$ cat config.mk
export PLATFORM = asap7
export DESIGN_NAME = array_loader
export DESIGN_NICKNAME = d
export VERILOG_FILES = /design/src/rtl/array_loader.sv
export SDC_FILE = /design/constraint.sdc
export NUM_CORES = 1
export LEC_CHECK = 0
export BUFFER_PORTS_ARGS = -buffer_cell BUFx4_ASAP7_75t_R
export CORE_ASPECT_RATIO = 1.75
export CORE_MARGIN = 1.5
export CORE_UTILIZATION = 50
export CORNER = BC
export CTS_CLUSTER_DIAMETER = 40
export DETAILED_ROUTE_END_ITERATION = 7
export PLACE_DENSITY_LB_ADDON = 0.08
export SYNTH_ARGS = -nofsm -noshare
export SYNTH_HDL_FRONTEND = slang
export SYNTH_SLANG_ARGS = --single-unit
$ cat constraint.sdc
# times in ps, capacitances in fF
create_clock -name clk -period 322 [get_ports clk]
set_clock_uncertainty 15 [all_clocks]
set_input_delay 64.4 -clock clk [delete_from_list [all_inputs] [get_ports clk]]
set_output_delay 64.4 -clock clk [all_outputs]
set_load 2 [all_outputs]
$ cat src/rtl/array_loader.sv
// Loads a 512-bit packed array (up to 8 x 64-bit elements) into data memory and stalls the CPU until done.
// Latency: first write is presented the cycle after start; done rises the cycle after the last acceptance.
// Backpressure: mem_we acts as valid, mem_ready as ready; address and data hold while mem_ready is low.
// Optional feature: define ARRAY_LOADER_CHECKSUM_EN to add a 64-bit running checksum output.
module array_loader #(
    parameter logic [63:0] BASE_ADDR = 64'd0,
    parameter int          NUM_ELEMS = 8
) (
    input  logic         clk,
    input  logic         reset,
    input  logic         start,
    input  logic [511:0] load_data,
    output logic [63:0]  mem_addr,
    output logic [63:0]  mem_wdata,
    output logic         mem_we,
    input  logic         mem_ready,
    output logic         cpu_hold,
    output logic         busy,
    output logic         done,
    output logic [3:0]   count
`ifdef ARRAY_LOADER_CHECKSUM_EN
    ,
    output logic [63:0]  checksum
`endif
);

    localparam logic [3:0] LAST = 4'(NUM_ELEMS);

    typedef enum logic [1:0] {
        S_IDLE  = 2'd0,
        S_WRITE = 2'd1,
        S_DONE  = 2'd2
    } state_t;

    state_t         state_q,     state_d;
    logic [511:0]   shadow_q,    shadow_d;
    logic [3:0]     count_q,     count_d;
    logic [63:0]    mem_addr_q,  mem_addr_d;
    logic [63:0]    mem_wdata_q, mem_wdata_d;
    logic           mem_we_q,    mem_we_d;
    logic [3:0]     cnt_inc;
    logic [2:0]     nxt_idx;
    logic           capture;
    logic           accept;

`ifdef ARRAY_LOADER_CHECKSUM_EN
    logic [63:0]    checksum_q,  checksum_d;
`endif

    // Next-state logic: capture on start outside WRITE, step through elements on each accepted write.
    always_comb begin
        state_d     = state_q;
        shadow_d    = shadow_q;
        count_d     = count_q;
        mem_addr_d  = mem_addr_q;
        mem_wdata_d = mem_wdata_q;
        mem_we_d    = mem_we_q;
        cnt_inc     = count_q + 4'd1;
        // Zero-based index of the element that follows the one currently presented.
        nxt_idx     = cnt_inc[2:0];
        capture     = 1'b0;
        accept      = 1'b0;

        case (state_q)
            S_IDLE, S_DONE: begin
                capture = start;
            end
            S_WRITE: begin
                // start is deliberately ignored here so an in-flight load cannot be disturbed.
                accept = mem_we_q && mem_ready;
                if (accept) begin
                    count_d = cnt_inc;
                    if (cnt_inc == LAST) begin
                        state_d  = S_DONE;
                        mem_we_d = 1'b0;
                    end else begin
                        mem_addr_d  = mem_addr_q + 64'd8;
                        mem_wdata_d = shadow_q[{nxt_idx, 6'b0} +: 64];
                    end
                end
            end
            default: begin
                state_d  = S_IDLE;
                mem_we_d = 1'b0;
            end
        endcase

        if (capture) begin
            state_d     = S_WRITE;
            shadow_d    = load_data;
            count_d     = 4'd0;
            mem_addr_d  = BASE_ADDR;
            mem_wdata_d = load_data[63:0];
            mem_we_d    = 1'b1;
        end
    end

`ifdef ARRAY_LOADER_CHECKSUM_EN
    // Running sum of accepted write data, restarted whenever a new array is captured.
    always_comb begin
        checksum_d = checksum_q;
        if (capture) begin
            checksum_d = 64'd0;
        end else if (accept) begin
            checksum_d = checksum_q + mem_wdata_q;
        end
    end

    // Checksum register.
    always_ff @(posedge clk) begin
        if (reset) begin
            checksum_q <= 64'd0;
        end else begin
            checksum_q <= checksum_d;
        end
    end

    assign checksum = checksum_q;
`endif

    // State and registered memory-port outputs; reset aborts any load in flight.
    always_ff @(posedge clk) begin
        if (reset) begin
            state_q     <= S_IDLE;
            shadow_q    <= '0;
            count_q     <= 4'd0;
            mem_addr_q  <= 64'd0;
            mem_wdata_q <= 64'd0;
            mem_we_q    <= 1'b0;
        end else begin
            state_q     <= state_d;
            shadow_q    <= shadow_d;
            count_q     <= count_d;
            mem_addr_q  <= mem_addr_d;
            mem_wdata_q <= mem_wdata_d;
            mem_we_q    <= mem_we_d;
        end
    end

    assign mem_addr  = mem_addr_q;
    assign mem_wdata = mem_wdata_q;
    assign mem_we    = mem_we_q;
    assign count     = count_q;
    assign busy      = (state_q == S_WRITE);
    assign done      = (state_q == S_DONE);
    // The CPU is held until the array is completely in memory.
    assign cpu_hold  = (state_q != S_DONE);

endmodule

==> flow_metrics.tcl, run 1 <==
set metrics [dict create \
    status "finished, violations left" \
    violations "setup timing" \
    drtIter0Drc 1014 \
    first_pass_iters 4 \
    rrSetupSlack_ps 6 \
    h-tree-depth 1 \
    grt_max_degree 100 \
    internal_power_mw 5.57 \
    hold_path_startpoint "load_data[429]" \
    hold_depth 3 \
    worstMarginPinSlew_ps 228 \
    seqCellArea_um2 188 \
    cap_violations 0 \
    wl_m4_um 1730 \
    wl_m2_um 5020 \
    setup_viol_count_final 1 \
    ir_worst_vdd_uv 6210 \
    hpwl_um 9460 \
    swShare 0.254 \
    layout.filler_cells 4710 \
    min_path_type "input pin to flip-flop" \
    p_sw_mw 1.89 \
    worstReg2RegStart "count[0]$_SDFFE_PP0P_" \
    seq_power_share 0.462 \
    worst_r2r_path_depth 6 \
    crit_arrival_ps 243 \
    routed-wl-m3_um 6090 \
    critical_path.max_stage_delay_ps 53 \
    dp_slack_ps 39.7 \
    grt_util_all_layers 0.135 \
    post-place-cells 4361 \
    syn_area_um2 460 \
    vias 37300 \
    slew_headroom 0.287 \
    yosysWarnings 1 \
    n_antenna_cell 0 \
    port_buffers 648 \
    ys_seq_elements 643 \
    setup_ws_ps -0.705 \
    drc_errors 0 \
    r2r_end "mem_wdata[31]$_SDFFE_PP0P_" \
    cts_buffers 31 \
    synthArstFlopShare 0 \
    timing.critical_path.mode_cell "BUFx6f" \
    die_h_um 43.1 \
    gp_congestion 0.581 \
    multi_input_area_um2 230 \
    drive_gt1_frac 0.534 \
    yosysSeqAreaShare 0.407 \
    layout.nets 5050 \
    power_density_mw_per_mm2 13100 \
    drv_slew 0 \
    cts.sinks 643 \
    p_clk_frac 0.327 \
    worst_setup_path_start_kind "flip-flop" \
    instances_no_fill 4854 \
    avgSynthCellArea_um2 0.126 \
    cpMaxStageDelayCell "DFFHQNx2" \
    ys_types 32 \
    die_area_mm2 0.00112 \
    grt-ovfl-total 0 \
    timing.fmax_ghz 3.10 \
    core_area_um2 915 \
    layout_common_cells "OA211x2 (836), BUFx4 (647), DFFHQNx1 (641), NAND2x1 (584), BUFx2 (434)" \
    drt_wl_total_um 13200 \
    insertion_delay_ps 84 \
    clkTransAtPathRegs_ps 17 \
    crit_type "flip-flop to output port" \
    grt_pass1_wl_um 19400 \
    p_leak_nw 384 \
    period_share 1.00 \
    min_to "shadow_q[429]$_SDFFE_PP0P_" \
    top_level_ports 652 \
    worstPathRequired_ps 243 \
    crit_path_max_fanout 83 \
    share_comb_of_total_power 0.211 \
    synth_cells 3656 \
    end_kind "output port" \
    cts_tree "done" \
    grt_pass1_vias 33400 \
    final_common_cell "OA211x2" \
    synth-main-ff-cell "DFFHQNx1" \
    rows 148 \
    initial_core_util 0.503 \
    rsz0062_at_grt "yes" \
    ant_nets 0 \
    via_per_inst 7.69 \
    die_w_um 25.9 \
    min_period_ps 323 \
    finalHoldViolCount 0 \
    clockBufferDepth 3 \
    syn_to_final_growth_pct 23.6 \
    wire_per_inst_um 2.73 \
    cts-root-buf "BUFx8" \
    path_cells "INVx2 -> BUFx6f -> BUFx6f" \
]
-- worst max-delay path by stage --
stage	start	end	cells past startpoint
3_5_place_dp	mem_ready	mem_wdata[39]$_SDFFE_PP0P_	7
2_1_floorplan	mem_addr[14]$_SDFFE_PP0P_	mem_addr[38]$_SDFFE_PP0P_	7
6_report	count[0]$_SDFFE_PP0P_	count[0]	3
5_1_grt	count[0]$_SDFFE_PP0P_	count[0]	3
4_1_cts	count[0]$_SDFFE_PP0P_	count[0]	3
3_3_place_gp	mem_ready	mem_wdata[37]$_SDFFE_PP0P_	7
-- cells in the mapped netlist, types with 7 or more instances --
master / number / share of area
AO21x1: 77 / 0.015
NAND2x1: 585 / 0.11
NOR2x1: 26 / 0.0049
AND5x1: 12 / 0.0030
AOI21x1: 10 / 0.0025
AND2x2: 18 / 0.0034
OA211x2: 836 / 0.21
INVx1: 398 / 0.038
BUFx6f: 9 / 0.0029
AND4x1: 11 / 0.0024
DFFHQNx1: 643 / 0.41
OR4x1: 52 / 0.012
BUFx2: 325 / 0.051
OA31x2: 7 / 0.0033
OR3x1: 164 / 0.031
XNOR2x2: 13 / 0.0045
OA21x2: 24 / 0.0053
NOR3x1: 14 / 0.0049
OR5x1: 21 / 0.0053
OR2x2: 277 / 0.053
AND3x1: 97 / 0.018
OAI21x1: 17 / 0.0043
-- stage by stage --
step	utilization	TNS (ps)	hold slack, ps	total power, mW	area (um^2)
2_1_floorplan	-	0	27.5	4.57	460
3_3_place_gp	0.570	0	31.6	4.98	521
3_5_place_dp	0.570	0	31.8	4.99	521
4_1_cts	0.621	0	0.0806	7.47	568
5_1_grt	0.622	-1.01	0.0662	7.62	569
6_report	0.622	-0.705	4.52	7.46	569
-- critical path: cells and delay by family (launching register included) --
kind	cells	cell delay (ps)
flip-flops	1	53
buffers and inverters	3	65
-- per-layer routing --
| layer | vias to the layer above | global-route usage |
|---|---|---|
| M6 | 0 | 0 |
| M5 | 2 | 0.0254 |
| M1 | 14300 | - |
| M4 | 288 | 0.0488 |
| M2 | 20200 | 0.324 |
| M7 | - | 0 |
| M3 | 2557 | 0.264 |
-- kinds of logic after synthesis --
| group | Yosys count | synth area share |
|---|---|---|
| DFF | 643 | 0.407 |
| AOI/OAI and AO/OA | 974 | 0.243 |
| other | 1 | 0.0000950 |
| and+or+nand+nor | 1287 | 0.251 |
| xor gates and xnor gates | 13 | 0.00453 |
| buffers and inverters | 738 | 0.0933 |
-- power by group through the flow --
stage / registers [mW] / logic (mW) / clock network, mW
after floorplan: 3.53 / 1.04 / 0
after global placement: 3.55 / 1.43 / 0
after detailed placement: 3.55 / 1.44 / 0
after CTS: 3.45 / 1.56 / 2.45
after global routing: 3.46 / 1.64 / 2.52
final: 3.45 / 1.57 / 2.44
-- area by class of cell --
type | instances | share of cell area
repair buffers | 1182 | 0.193
clock buffers | 50 | 0.0258
well taps | 296 | 0.0152
inverters | 399 | 0.0309
multi-input cells | 2274 | 0.404
flip-flops and latches | 643 | 0.330
tie cells | 3 | 0.000231
clock inverters | 7 | 0.00138
-- state kept, by name, summed over array words and instances (netlist names) --
register,count
state_q,1
mem_we,1
shadow_q,512
mem_addr,61
count,4
mem_wdata,64
-- timing repair --
item	4_1_cts	5_1_grt
setup endpoints to repair	1	2
gates cloned	0	0
hold buffers	427	5
setup buffers	0	4
hold endpoints to repair	269	5
gates resized for setup	4	5
No activity file was read; power rests on OpenSTA's default activity.
==> run 2, diff against run 1 <==
REMOVE_ABC_BUFFERS = 1   (was default)
==> run 2 against run 1 <==
Effect of this change:
- the run now ends clean
- worst hold slack got worse by 0.78 ps
- sequential power barely moved
- routed wire length fell by 5.5%
- cell area rose by 1.1%
- clock power fell by 7%
- combinational power barely moved
- clock-buffer cell count fell by 6
- critical endpoint is now mem_wdata[30]$_SDFFE_PP0P_
==> flow_metrics.tcl, run 2 (synthesized netlist as in run 1, its figures left out) <==
set metrics [dict create \
    setup_viol_count_final 0 \
    min_path_type "input pin to flip-flop" \
    insertion_delay_ps 81 \
    regMostFlops "shadow_q" \
    timing.fmax_ghz 3.17 \
    first_pass_iters 4 \
    p_leak_nw 387 \
    grt_pass1_vias 33700 \
    via_per_inst 7.59 \
    hold_depth 3 \
    layout.nets 5130 \
    clockBufferDepth 3 \
    drive_gt1_frac 0.542 \
    wl_m2_um 4890 \
    post-place-cells 4348 \
    largest_register_ffs 512 \
    port_buffers 648 \
    hpwl_um 8620 \
    gp_congestion 0.588 \
    drt_wl_total_um 12500 \
    slew_headroom 0.158 \
    period_share 0.979 \
    wl_m4_um 1620 \
    die_area_mm2 0.00112 \
    grt_pass1_wl_um 18600 \
    min_period_ps 315 \
    vias 37400 \
    routed-wl-m3_um 5580 \
    worst_setup_path_start_kind "flip-flop" \
    core_area_um2 915 \
    clkTransAtPathRegs_ps 24 \
    crit_path_max_fanout 64 \
    crit_arrival_ps 375 \
    crit_type "flip-flop to flip-flop" \
    cts-root-buf "BUFx8" \
    cap_violations 0 \
    instances_no_fill 4933 \
    die_h_um 43.1 \
    final_common_cell "OA211x2" \
    end_kind "flip-flop" \
    postCtsSetupBuffers 0 \
    drv_slew 0 \
    dp_slack_ps 47.1 \
    worstPathRequired_ps 382 \
    cts_tree "done" \
    power_density_mw_per_mm2 12700 \
    initial_core_util 0.503 \
    ir_worst_vdd_uv 5960 \
    top_level_ports 652 \
    rsz0062_at_grt "no" \
    n_antenna_cell 0 \
    setup_ws_ps 6.63 \
    worst_r2r_path_depth 6 \
    wire_per_inst_um 2.53 \
    finalHoldViolCount 0 \
    ant_nets 0 \
    die_w_um 25.9 \
    h-tree-depth 1 \
    syn_to_final_growth_pct 24.9 \
    grt_max_degree 134 \
    worstMarginPinSlew_ps 269 \
    cts_buffers 31 \
    drtIter0Drc 1090 \
    cts.sinks 643 \
    grt-ovfl-total 0 \
    drc_errors 0 \
    grt_util_all_layers 0.129 \
    layout_common_cells "OA211x2 (836), BUFx4 (648), DFFHQNx1 (641), NAND2x1 (584), BUFx2 (530)" \
    status "complete, no violations" \
    rows 148 \
]
[run 2: cell types whose count changed in the layout (fill, tap and decap cells not counted), sizes merged]
cell	previous run	this run
BUF	1232	1306
INV	406	409
CKINVDC	0	2
[run 2: critical path: stages, from the launching register on]
cell,delay (ps)
DFFHQNx3,56
BUFx6f,25
BUFx6f,32
OA211x2,53
OR3x1,21
AND3x1,12
OA211x2,21
[run 2: cell type report]
class                      instances  area, um^2
clock inverter                    12        1.49
sequential                       643         188
multi-input combinational       2274         230
tap                              296        8.63
tie                                3       0.131
timing repair buffer            1262         117
inverter                         399        17.5
fill                            4789         340
clock buffer                      44        12.9
[run 2: power by group]
group          internal, mW  leakage, nW  total (mW)  switching (mW)
registers              3.30          104        3.44           0.142
clock network          1.18         13.8        2.28            1.10
logic                 0.977          269        1.60           0.625
total                  5.46          387        7.33            1.87
[run 2: path summary, 6_finish.rpt]
check / slack (ps) / end / from
setup / recovery: 7 / mem_wdata[30]$_SDFFE_PP0P_ / count[1]$_SDFFE_PP0P_
hold / removal: 4 / shadow_q[90]$_SDFFE_PP0P_ / load_data[90]
setup reg to reg: 7 / mem_wdata[30]$_SDFFE_PP0P_ / count[1]$_SDFFE_PP0P_
hold reg to reg: 33 / mem_addr[8]$_SDFFE_PP0P_ / mem_addr[8]$_SDFFE_PP0P_
[run 2: timing repair]
item / in CTS / in global routing
endpoints found under the setup margin: 1 / 2
hold buffers: 516 / 13
hold endpoints to repair: 367 / 13
gates cloned: 0 / 0
resized for setup: 1 / 2
[run 2: metal layers]
metal | GRT usage | share of wire
M3 | 0.244 | 0.45
M7 | 0 | 0
M4 | 0.0442 | 0.13
M6 | 0 | 0
M5 | 0.0263 | 0.033
M2 | 0.315 | 0.39
[run 2: stage by stage]
stage,setup TNS [ps],power [mW],hold WS [ps],cell area (um^2),utilization
after floorplan,-1036960,5.75,27.5,435,-
after global placement,0,4.98,30.0,522,0.570
after detailed placement,0,4.98,31.8,522,0.570
after CTS,0,7.34,0.0113,574,0.627
after global routing,0,7.50,0.0143,575,0.628
final,0,7.33,3.74,575,0.628
